File: src/rtl/pc_fetch_sequencer.sv
// Fetch front end that owns the architectural PC: fetches at CurrentPC over
// req/ack, presents the word over valid/ready, and commits NextPC on accept.
module pc_fetch_sequencer #(
  parameter int ADDR_W         = 64,
  parameter int INSTR_W        = 32,
  parameter int TIMEOUT_CYCLES = 16,
  parameter int ALIGN_CHECK    = 0
) (
  input  logic               CLK,
  input  logic               resetl,
  input  logic [ADDR_W-1:0]  StartPC,
  input  logic [ADDR_W-1:0]  NextPC,
  output logic [ADDR_W-1:0]  CurrentPC,
  output logic               IMemReq,
  output logic [ADDR_W-1:0]  IMemAddr,
  input  logic               IMemAck,
  input  logic [INSTR_W-1:0] IMemData,
  output logic [INSTR_W-1:0] Instr,
  output logic               InstrValid,
  input  logic               InstrReady,
  output logic               Fault,
  output logic [31:0]        RetiredCount,
  output logic [1:0]         DbgState
);

  // Handshakes: IMemReq is held until a single-cycle IMemAck; InstrValid is
  // held with Instr stable until a cycle where InstrReady=1 (the transfer edge).

  typedef enum logic [1:0] {
    ST_INIT  = 2'd0,
    ST_REQ   = 2'd1,
    ST_ISSUE = 2'd2,
    ST_FAULT = 2'd3
  } state_t;

  localparam logic [7:0] TMO_LAST = 8'(TIMEOUT_CYCLES - 1);

  state_t               state_q, state_d;
  logic [ADDR_W-1:0]    pc_q, pc_d;
  logic [INSTR_W-1:0]   instr_q, instr_d;
  logic [31:0]          retired_q, retired_d;
  logic [7:0]           tmo_q, tmo_d;
  logic                 misaligned;

  assign misaligned = (ALIGN_CHECK != 0) && (NextPC[1:0] != 2'b00);

  always_ff @(posedge CLK or negedge resetl) begin
    if (!resetl) begin
      state_q   <= ST_INIT;
      pc_q      <= '0;
      instr_q   <= '0;
      retired_q <= '0;
      tmo_q     <= '0;
    end else begin
      state_q   <= state_d;
      pc_q      <= pc_d;
      instr_q   <= instr_d;
      retired_q <= retired_d;
      tmo_q     <= tmo_d;
    end
  end

  always_comb begin
    state_d   = state_q;
    pc_d      = pc_q;
    instr_d   = instr_q;
    retired_d = retired_q;
    tmo_d     = tmo_q;
    case (state_q)
      ST_INIT: begin
        pc_d    = StartPC;
        tmo_d   = '0;
        state_d = ST_REQ;
      end
      ST_REQ: begin
        // An ack arriving on the expiry cycle still completes the fetch.
        if (IMemAck) begin
          instr_d = IMemData;
          tmo_d   = '0;
          state_d = ST_ISSUE;
        end else if (tmo_q == TMO_LAST) begin
          state_d = ST_FAULT;
        end else begin
          tmo_d = tmo_q + 8'd1;
        end
      end
      ST_ISSUE: begin
        if (InstrReady) begin
          if (misaligned) begin
            state_d = ST_FAULT;
          end else begin
            pc_d      = NextPC;
            retired_d = retired_q + 32'd1;
            state_d   = ST_REQ;
          end
        end
      end
      ST_FAULT: state_d = ST_FAULT;
      default:  state_d = ST_FAULT;
    endcase
  end

  assign CurrentPC    = pc_q;
  assign IMemReq      = (state_q == ST_REQ);
  assign IMemAddr     = pc_q;
  assign Instr        = instr_q;
  assign InstrValid   = (state_q == ST_ISSUE);
  assign Fault        = (state_q == ST_FAULT);
  assign RetiredCount = retired_q;
  assign DbgState     = state_q;

endmodule

File: config.mk
export PLATFORM = ihp-sg13g2
export DESIGN_NAME = pc_fetch_sequencer
export DESIGN_NICKNAME = d
export VERILOG_FILES = /design/src/rtl/pc_fetch_sequencer.sv
export SDC_FILE = /design/constraint.sdc
export NUM_CORES = 1
export LEC_CHECK = 0
export BUFFER_PORTS_ARGS = -buffer_cell sg13g2_buf_2
export CORE_UTILIZATION = 49
export CTS_BUF_LIST = sg13g2_buf_2
export CTS_CLUSTER_SIZE = 7
export DETAILED_ROUTE_END_ITERATION = 8
export GPL_TIMING_DRIVEN = 0
export HOLD_SLACK_MARGIN = 0.12
export PLACE_DENSITY = 0.83
export SETUP_SLACK_MARGIN = 0.2
export SLEW_MARGIN = 25
export SYNTH_ARGS = -nofsm -noshare
export SYNTH_HDL_FRONTEND = slang
export SYNTH_SLANG_ARGS = --single-unit
File: constraint.sdc
create_clock -name CLK -period 1.5 [get_ports CLK]
set_input_delay 0.225 -clock CLK [delete_from_list [all_inputs] [get_ports CLK]]
set_output_delay 0.225 -clock CLK [all_outputs]
set_load 0.02 [all_outputs]
File: ihp-sg13g2_excerpts/config.mk
# Excerpt of ihp-sg13g2/config.mk
# The design's config.mk overrides what is set with ?=.
export DONT_USE_CELLS += \
sg13g2_lgcp_1 \
sg13g2_sighold \
sg13g2_slgcp_1 \
sg13g2_dfrbp_2
export CORE_MARGIN ?= 17.5
export PLACE_DENSITY ?= 0.65
export MIN_ROUTING_LAYER    ?= Metal2
export MAX_ROUTING_LAYER    ?= Metal5
File: ihp-sg13g2_excerpts/tech.lef
# Excerpt of ihp-sg13g2/lef/sg13g2_tech.lef
LAYER Metal1
  TYPE ROUTING ;
  DIRECTION HORIZONTAL ;
  PITCH 0.42 ;
  WIDTH 0.16 ;
END Metal1
LAYER Metal2
  TYPE ROUTING ;
  DIRECTION VERTICAL ;
  PITCH 0.48 ;
  WIDTH 0.20 ;
END Metal2
LAYER Metal3
  TYPE ROUTING ;
  DIRECTION HORIZONTAL ;
  PITCH 0.42 ;
  WIDTH 0.20 ;
END Metal3
LAYER Metal4
  TYPE ROUTING ;
  DIRECTION VERTICAL ;
  PITCH 0.48 ;
  WIDTH 0.20 ;
END Metal4
LAYER Metal5
  TYPE ROUTING ;
  DIRECTION HORIZONTAL ;
  PITCH 0.42 ;
  WIDTH 0.20 ;
END Metal5
# Excerpt of ihp-sg13g2/lef/sg13g2_stdcell.lef
SITE CoreSite
  CLASS CORE ;
  SIZE 0.48 BY 3.78 ;
END CoreSite
File: ihp-sg13g2_excerpts/setRC.tcl
# Excerpt of ihp-sg13g2/setRC.tcl
# kohm/um and pF/um, for estimates until the routed wires are extracted.
set_layer_rc -layer Metal2 -resistance 2.53519E-03 -capacitance 1.69121E-04
set_layer_rc -layer Metal3 -resistance 1.54329E-03 -capacitance 1.82832E-04
set_layer_rc -layer Metal4 -resistance 6.31424E-04 -capacitance 1.66454E-04
set_layer_rc -layer Metal5 -resistance 6.84051E-04 -capacitance 8.57431E-05
set_wire_rc -signal -resistance 2.07259E-03 -capacitance 1.73072E-04
set_wire_rc -clock -resistance 2.48603E-03 -capacitance 1.44812E-04
File: ihp-sg13g2_excerpts/cells.lib
/* An excerpt, not the whole library; the values are those that the flow read. It holds, for a
   selection of cell families, the type with the most total area after synthesis of the first run.
   Some cells of the worst setup path after synthesis of the first run are included. Some of that
   path's arcs have their delay table, with only the index points near the path's slews and loads.
   Other cells, attributes and tables are omitted. */
/* ihp-sg13g2/lib/sg13g2_stdcell_typ_1p20V_25C.lib */
library (sg13g2_stdcell_typ_1p20V_25C) {
  delay_model : table_lookup;
  capacitive_load_unit (1,pf);
  leakage_power_unit : "1pW";
  time_unit : "1ns";
  voltage_unit : "1V";
  nom_temperature : 25;
  nom_voltage : 1.2;
  operating_conditions (sg13g2_stdcell_typ_1p20V_25C) {
    process : 1;
    temperature : 25;
    voltage : 1.2;
  }
  lu_table_template (TIMING_DELAY_7x7ds1) {
    variable_1 : input_net_transition;
    variable_2 : total_output_net_capacitance;
  }
  cell (sg13g2_buf_1) {
    area : 7.2576;
    cell_leakage_power : 110.317;
    pin (X) {
      direction : "output";
      function : "A";
    }
    pin (A) {
      direction : "input";
      capacitance : 0.00226339;
    }
  }
  cell (sg13g2_buf_8) {
    area : 23.5872;
    pin (X) {
      direction : "output";
      function : "A";
      timing () {
        related_pin : "A";
        timing_sense : positive_unate;
        timing_type : combinational;
        cell_fall (TIMING_DELAY_7x7ds1) {
          index_1 ("0.0186, 0.0966, 0.174");
          index_2 ("0.001, 0.1872, 0.312");
          values ( \
            "0.0630408, 0.128584, 0.164302", \
            "0.100198, 0.166951, 0.202729", \
            "0.124937, 0.193854, 0.229647" \
          );
        }
      }
    }
    pin (A) {
      direction : "input";
      capacitance : 0.00856578;
    }
  }
  cell (sg13g2_dfrbpq_1) {
    area : 48.9888;
    cell_leakage_power : 510.516;
    pin (Q) {
      direction : "output";
      function : "IQ";
    }
    pin (CLK) {
      direction : "input";
      capacitance : 0.00276968;
    }
    pin (D) {
      direction : "input";
      capacitance : 0.00141962;
    }
    pin (RESET_B) {
      direction : "input";
      capacitance : 0.00508666;
    }
    ff (IQ,IQN) {
      clear : "RESET_B'";
      clocked_on : "CLK";
      next_state : "D";
    }
  }
  cell (sg13g2_mux2_1) {
    area : 18.144;
    cell_leakage_power : 246.339;
    pin (X) {
      direction : "output";
      function : "(!S*A0)+(S*A1)";
    }
    pin (A0) {
      direction : "input";
      capacitance : 0.00278055;
    }
    pin (A1) {
      direction : "input";
      capacitance : 0.00288461;
    }
    pin (S) {
      direction : "input";
      capacitance : 0.00505031;
    }
  }
  cell (sg13g2_nand4_1) {
    area : 10.8864;
    pin (Y) {
      direction : "output";
      function : "!(A*B*C*D)";
      timing () {
        related_pin : "B";
        timing_sense : negative_unate;
        timing_type : combinational;
        cell_fall (TIMING_DELAY_7x7ds1) {
          index_1 ("0.0966, 0.174");
          index_2 ("0.001, 0.0234");
          values ( \
            "0.0971045, 0.281225", \
            "0.115536, 0.311595" \
          );
        }
      }
    }
    pin (A) {
      direction : "input";
      capacitance : 0.00287103;
    }
    pin (B) {
      direction : "input";
      capacitance : 0.00301034;
    }
    pin (C) {
      direction : "input";
      capacitance : 0.00302907;
    }
    pin (D) {
      direction : "input";
      capacitance : 0.00299934;
    }
  }
  cell (sg13g2_nor4_2) {
    area : 21.7728;
    pin (Y) {
      direction : "output";
      function : "!(A+B+C+D)";
      timing () {
        related_pin : "C";
        timing_sense : negative_unate;
        timing_type : combinational;
        cell_rise (TIMING_DELAY_7x7ds1) {
          index_1 ("0.0186, 0.0966");
          index_2 ("0.001, 0.0468");
          values ( \
            "0.0914896, 0.366506", \
            "0.115165, 0.392629" \
          );
        }
      }
    }
    pin (A) {
      direction : "input";
      capacitance : 0.00575888;
    }
    pin (B) {
      direction : "input";
      capacitance : 0.00571716;
    }
    pin (C) {
      direction : "input";
      capacitance : 0.00567206;
    }
    pin (D) {
      direction : "input";
      capacitance : 0.00553397;
    }
  }
  cell (sg13g2_or3_1) {
    area : 12.7008;
    pin (X) {
      direction : "output";
      function : "(A+B+C)";
      timing () {
        related_pin : "B";
        timing_sense : positive_unate;
        timing_type : combinational;
        cell_fall (TIMING_DELAY_7x7ds1) {
          index_1 ("0.174, 0.3294");
          index_2 ("0.001, 0.0234, 0.039");
          values ( \
            "0.177169, 0.254006, 0.292505", \
            "0.209146, 0.28931, 0.328312" \
          );
        }
      }
    }
    pin (A) {
      direction : "input";
      capacitance : 0.00259423;
    }
    pin (B) {
      direction : "input";
      capacitance : 0.00252763;
    }
    pin (C) {
      direction : "input";
      capacitance : 0.00240308;
    }
  }
}
# == Word level (Yosys, flattened, before mapping) ==
# Index checks and enable logic that the tools add are counted.
# classes
muxes,9
n_reduce_logical,8
add_sub_neg,2
n_eq_ne,7
# op_table
cell,n
$pmux W64 S2,1
$mux W64,1
$add A32 B1 Y32 const B,1
$mux W8,2
$pmux W8 S2,1
$reduce_and A2 Y1,5
$add A8 B1 Y8 const B,1
$eq A8 B4 Y1 const B,1
$pmux W2 S4,1
$mux W2,3
$eq A2 B2 Y1 const B,2
$reduce_bool A2 Y1,2
$ne A3 B1 Y1 const B,1
$ne A3 B3 Y1 const B,1
$eq A2 B1 Y1 const B,1
$logic_not A2 Y1,1
$ne A2 B1 Y1 const B,1
# totals
out_inout_bits,197
wordCells,31
inputBits,164
register_bits,138

# == Depth between registers and ports, before layout ==
# Gate-level depths: netlist of the first run.
# logic_depth
ltp_word,4
depth_mapped,7
mapped_depth_nobuf,4

# == Worst setup path before layout of the first run ==
# Ideal clock, no wire load.
# synth_path
path_type,flip-flop to flip-flop
from,"register retired_q[1], in the netlist RetiredCount[1]"
to,"register retired_q[28], in the netlist RetiredCount[28]"
stages_incl_launch_ff,7
n_path_buf,2
setup_slack_ns,0.315
period_less_slack_ns,1.185
t_arrival_ns,1.059
setup_ns,0.126
required_time_ns,1.374
cell_sequence,dfrbpq_1 -> nand4_1 -> or3_1 -> buf_8 -> buf_16 -> nor4_2 -> xor2_1
# synth_via
elab_chain_cells,1
# synth_lines
element,line,rtl
"start, declared",41,"logic [31:0] retired_q, retired_d;"
"start signal, assigned",58,retired_q <= retired_d;
$add A32 B1 Y32,93,retired_d = retired_q + 32'd1;
# Every way passes these cells.
# A chain may end at the register's enable or synchronous reset.

# == Worst setup path after layout of the first run ==
# layout_path
from,"register state_q[1], in the netlist DbgState[1]"
to,output port InstrValid
# layout_via
elab_chain_cells,1
# layout_lines
element,line,rtl
"start, declared",38,"state_t state_q, state_d;"
"start signal, assigned",55,state_q <= state_d;
$eq A2 B2 Y1,107,assign InstrValid = (state_q == ST_ISSUE);
"end, declared",19,"output logic InstrValid,"
# Every way passes these cells.

# == The excerpt's cells in the synthesized netlist of the first run ==
# synth_cell_usage
lib_cell,n,total_area_um2
dfrbpq_1,138,6760.5
mux2_1,161,2921.2
buf_1,76,551.6
nand4_1,10,108.9
nor4_2,3,65.3
buf_8,2,47.2
or3_1,2,25.4
types not in the excerpt (23),146,1547.6
total,538,12027.6

# == Cell delays on the worst setup path before layout of the first run ==
# Ideal clock, no wire load.
# synth_path_start
path_type,flip-flop to flip-flop
launch_clk_at_ns,0.0000
# synth_arcs
lib_cell,arc,edges,input_transition_ns,output_load_pF,cell_delay_ns
dfrbpq_1,CLK to Q,rise to rise,0.0000,0.0319,0.2360
nand4_1,B to Y,rise to fall,0.1370,0.0140,0.2176
or3_1,B to X,fall to fall,0.1987,0.0084,0.2079
buf_8,A to X,fall to fall,0.0529,0.0375,0.0924
buf_16,A to X,fall to fall,0.0306,0.0402,0.0758
nor4_2,C to Y,fall to rise,0.0239,0.0052,0.1184
xor2_1,B to X,rise to rise,0.1070,0.0014,0.1114
# synth_path_end
t_arrival_ns,1.0595
required_time_ns,1.3741
setup_slack_ns,0.3146

==> results.toml, run 1 <==
[status]
outcome = "finished, violations left"
failed_checks = "max-fanout violations"

[floorplan]
tap_cells = 0
die_h_um = 191.7
die_x_um = 191.7
num_rows = 41
initial_core_util_pct = 49.75
ios = 361
core_um2 = 24180
dieArea_um2 = 36740

[setup_path]
r2r_slack_ns = 0.15
crit_type = "register to output pin"
start_kind = "register"
reg2regPathDepth = 9
critPathMaxFanout = 7
cp.required_ns = 1.27
crit_arrival_ns = 1.16
cp-end-kind = "output pin"
timing.rr.start = "DbgState[1]"
timing.rr.end = "RetiredCount[29]"

[finish]
fin_util_pct = 80.57
layout_commonest_cell = "buf_2"
final_nets = 1348
synthToLayoutAreaGrowth_pct = 61.96
drive_gt1_share_pct = 40.86
antennaDiodeCount = 0
final_cell_mix = "buf_2, dlygate4sd3_1, mux2_1"

[route]
antenna_left = 0
firstDrtPassIters = 5
drc = 0
vias = 7261
via_per_inst = 6.091
routedWlPerCell_um = 37.48
wl_um = 44670
dr.first_iter.drc_count = 796

[clock_tree]
htree_levels = 5
cts_buffer_depth = 3
numCtsBuffers = 49
cts.clk_slew.worst_paths_ns = 0.09
clock-sinks = 138
cts_root_buffer = "buf_2"
cts_tree = "built"
insertion_delay_ns = 0.47

[synth]
netlist_instances = 538
synth.distinct_cells = 30
ys_top_cells_by_area = "dfrbpq_1, mux2_1, buf_1, xnor2_1, xor2_1"
ys_seq_elements = 138
netlist_area_um2 = 12030
synth_largest_area_cell = "dfrbpq_1"
syn_nets = 702
postSynthAreaPerCell_um2 = 22.36
synth-seq-area-share_pct = 56.21
yosys_warnings = 1
synth_top_area_share_pct = 56.21

[sta]
worstMarginPinSlew_ns = 0.2936
slew_headroom_pct = 88.29
final.min_clock_period_ns = 1.387
hold_viol_final = 0
drv_fanout = 1
rsz0062_at_grt = "true"
drv_slew = 0
fin_ws_ns = 0.1132
setup_viol = 0
clock_skew_ns = 0.04386
max_freq_ghz = 0.7211
holdWs_ns = 0.2883
period_share_pct = 92.46

[power_and_ir_drop]
switching_power_uw = 5056
p_per_area_nw_per_um2 = 807.7
pwr-share-seq_pct = 48.1
cell_internal_pwr_uw = 10680
p_clk_share_pct = 10.8
swShare_pct = 32.14
max-vdd-ir-drop_mv = 15.92
pwr-share-comb_pct = 41.1
p_leak_uw = 0.5168

[worst_hold_path]
hold_path_class = "input port to async pin"

[global_route]
globalRoutemetal4Util_pct = 1.871
grt_usage_pct = 15.26
antenna_found_initial = 0
grtUsagemetal2_pct = 42.82
grt_overflow = 0
grt_max_degree = 17
metal3_usage_pct = 19.22
busiest_layer = "Metal2"
grt_pass1_wl_um = 61010
grt_pass1_vias = 7083

[placement]
post-place-ws_ns = -0.1405
port-buffer-count = 360
gp_congestion = 0.6375
dp_hpwl_um = 26190

[job]
drv_cap = 0
[critical path, stage by stage (launching register included)]
cell and delay, ns:
dfrbpq_2 0.23, nand2b_1 0.11, buf_8 0.11, buf_16 0.07, buf_16 0.07, inv_8 0.03
buf_16 0.07
[timing repair]
| item | 4_1_cts | 5_1_grt |
|---|---|---|
| hold buffers | 162 | 4 |
| setup buffers | 6 | 22 |
| pin swaps | 1 | 17 |
| hold endpoints to repair | 104 | 4 |
| resized for setup | 35 | 57 |
| setup endpoints to repair | 99 | 106 |
[worst max path at each step]
stage / startpoint / end / slack (ns) / cells past startpoint
CTS: DbgState[1] / InstrValid / 0.14 / 6
floorplan: RetiredCount[1] / RetiredCount[28] / 0.31 / 6
global placement: resetl / CurrentPC[40] / -0.63 / 1
detailed placement: DbgState[1] / CurrentPC[9] / -0.14 / 8
finish: DbgState[1] / InstrValid / 0.11 / 6
global route: DbgState[1] / InstrValid / 0.01 / 6
[power groups by stage]
stage / sequential, uW / combinational, uW / clock [uW]
finish: 7570 / 6470 / 1700
global route: 7640 / 6760 / 1830
CTS: 7430 / 5910 / 1590
detailed placement: 7490 / 5500 / 0
global placement: 7490 / 5340 / 0
floorplan: 8040 / 2470 / 0
[cells by family after synthesis]
family	share of synthesized area, %
multiplexers	24.29
flip-flops	56.21
buffers and inverters	7.211
AND/OR/NAND/NOR	6.909
XOR/XNOR	3.862
AO/OA/AOI/OAI	1.523
[cells in the mapped netlist]
master    instances
or4_1             2
xnor2_1          18
nor4_1            8
a21oi_1           5
nor4_2            3
buf_1            76
nor2b_1           3
o21ai_1           7
or3_1             2
buf_2            13
a21o_1            5
and4_1            5
buf_16            1
or2_1             1
and2_1            3
and3_1            2
nand2_1          15
nor3_1            8
buf_4             2
inv_1            14
nor3_2            1
nand4_1          10
mux2_1          161
xor2_1           14
a22oi_1           1
nor2_1            4
nand3_1          12
dfrbpq_1        138
buf_8             2
nand2b_1          2
[per-layer routing]
metal,part of all wire (%),wire [um]
Metal3,35,15840
Metal2,56,25130
Metal4,8.3,3688
Metal5,0.040,18
[final cells by class]
| cell class | count | area (um^2) |
|---|---|---|
| timing repair buffer | 595 | 6730 |
| fill | 764 | 4697 |
| buffer | 94 | 874.5 |
| clock inverter | 10 | 54.43 |
| multi-input combinational | 292 | 4509 |
| sequential | 138 | 6779 |
| inverter | 14 | 88.91 |
| clock buffer | 49 | 444.5 |
[sequential cells by signal (all words and copies together), names as in the netlist]
signal and count:
CurrentPC 64, Instr 32, RetiredCount 32, tmo_q 8, DbgState 2
[through the flow]
stage / TNS (ns) / power, uW / std cells / area, um^2
after floorplan: 0 / 10510 / 538 / 12030
after global placement: -80.34 / 12830 / 898 / 15290
after detailed placement: -3.845 / 12990 / 943 / 15620
after CTS: 0 / 14930 / 1170 / 18980
after global routing: 0 / 16230 / 1192 / 19480
final: 0 / 15730 / 1192 / 19480
(Power assumes the default switching activity.)
==> inputs of run 2 (changes only) <==
- RECOVER_POWER: unset -> 100
==> results.toml, run 2 (synthesized netlist as in run 1, its figures left out) <==
[clock_tree]
cts_tree = "built"
insertion_delay_ns = 0.46
htree_levels = 5
clock-sinks = 138
cts_buffer_depth = 3
numCtsBuffers = 49
cts.clk_slew.worst_paths_ns = 0.08
cts_root_buffer = "buf_2"

[finish]
seqCellArea_um2 = 6775
multi_input_area_um2 = 4424
synthToLayoutAreaGrowth_pct = 59.84
largest_register_ffs = 64
design_area_um2 = 19230
final_nets = 1348
layout_commonest_cell = "buf_2"
final_cell_mix = "buf_2, buf_1, dlygate4sd3_1"
drive_gt1_share_pct = 34.14
antennaDiodeCount = 0
n_fill_cell = 829
fin_util_pct = 79.52

[setup_path]
cp_slowest_cell = "dfrbpq_2"
cp.required_ns = 1.27
start_kind = "register"
crit_path_frequent_cell = "buf_16"
critPathMaxFanout = 7
crit_arrival_ns = 1.15
crit_type = "register to output pin"
r2r_slack_ns = 0.13
critPathMaxStageDelay_ns = 0.23
cp-end-kind = "output pin"
cp_cell_sequence = "nand2b_1, buf_8, buf_16, buf_16, inv_8, buf_16"

[power_and_ir_drop]
max-vdd-ir-drop_mv = 24.11
p_per_area_nw_per_um2 = 807.5
p_leak_uw = 0.5171

[status]
outcome = "finished, violations left"
failed_checks = "max-fanout violations"

[route]
firstDrtPassIters = 5
routedWlPerCell_um = 37.36
vias = 7278
wl_um = 44530
antenna_left = 0
via_per_inst = 6.106
dr.first_iter.drc_count = 716
drc = 0

[global_route]
grt_usage_pct = 15.26
grt_pass1_vias = 7083
antenna_found_initial = 0
grt_overflow = 0
grt_pass1_wl_um = 61010
grt_max_degree = 17

[floorplan]
core_um2 = 24180
num_rows = 41
ios = 361
initial_core_util_pct = 49.75
dieArea_um2 = 36740
die_x_um = 191.7
tap_cells = 0
die_h_um = 191.7

[sta]
worstMarginPinSlew_ns = 0.2968
max_freq_ghz = 0.7271
drv_slew = 0
clock_skew_ns = 0.04175
rsz0062_at_grt = "true"
fin_ws_ns = 0.1248
hold_viol_final = 0
drv_fanout = 1
slew_headroom_pct = 88.16
period_share_pct = 91.68
setup_viol = 0
setup_tns_ns = 0
final.min_clock_period_ns = 1.375

[placement]
gp_congestion = 0.6375
post-place-ws_ns = -0.1405
place_area_um2 = 15620
port-buffer-count = 360
dp_hpwl_um = 26190

[worst_hold_path]
hold_path_class = "register to register"

[job]
drv_cap = 0
==> run 2: changes by cell type in the layout (fill, tap and decap cells not counted), moves of 3 or more <==
cell | before | now
nor3_1 | 5 | 8
buf_1 | 119 | 186
nor4_1 | 2 | 7
buf_2 | 429 | 365
nor3_2 | 4 | 1
buf_8 | 13 | 10
nor4_2 | 9 | 4
==> run 2: power breakdown <==
part	internal (uW)	switching, uW
registers	6780	781
clock network	664	1030
logic	3060	3210
==> run 2: path summary, 6_finish.rpt <==
check | endpoint | cells after the start | from
max | InstrValid | 6 | DbgState[1]
min in group asynchronous | CurrentPC[58] | 3 | resetl
min | RetiredCount[31] | 1 | RetiredCount[31]
max reg2reg | RetiredCount[28] | 9 | DbgState[1]
max in group asynchronous | tmo_q[4] | 6 | resetl
min reg2reg | RetiredCount[31] | 1 | RetiredCount[31]
==> run 2: critical path, delay by kind of cell, from the launching register on <==
kind	cells	cell delay (ns)
buffers and inverters	5	0.34
DFF	1	0.23
and+or+nand+nor	1	0.11
==> run 2: area by class of cell <==
type	count	area share [%]
Clock inverter	10	0.2831
Buffer	94	4.492
Clock buffer	49	2.312
Inverter	14	0.4624
Multi-Input combinational cell	292	23.01
Timing Repair Buffer	595	34.20
Sequential cell	138	35.24
==> run 2: metrics by stage <==
step,std cells,total power [uW],hold WS (ns)
2_1_floorplan,538,10510,0.2820
3_3_place_gp,898,12830,0.2673
3_5_place_dp,943,12990,0.2742
4_1_cts,1170,14930,0.2890
5_1_grt,1192,16030,0.2613
6_report,1192,15520,0.2864
==> run 2: metal layers <==
metal	wire length, um	global-route usage, %	share of wire, %
Metal5	18	0	0.040
Metal3	15870	19.22	36
Metal2	24760	42.82	56
Metal4	3877	1.871	8.7
==> run 2: what timing repair did <==
action | in CTS | in global routing
pin swaps | 1 | 17
cloned | 0 | 0
endpoints found under the setup margin | 99 | 106
hold buffers | 162 | 4
endpoints found under the hold margin | 104 | 4
gates resized for setup | 35 | 57
setup buffers | 6 | 22
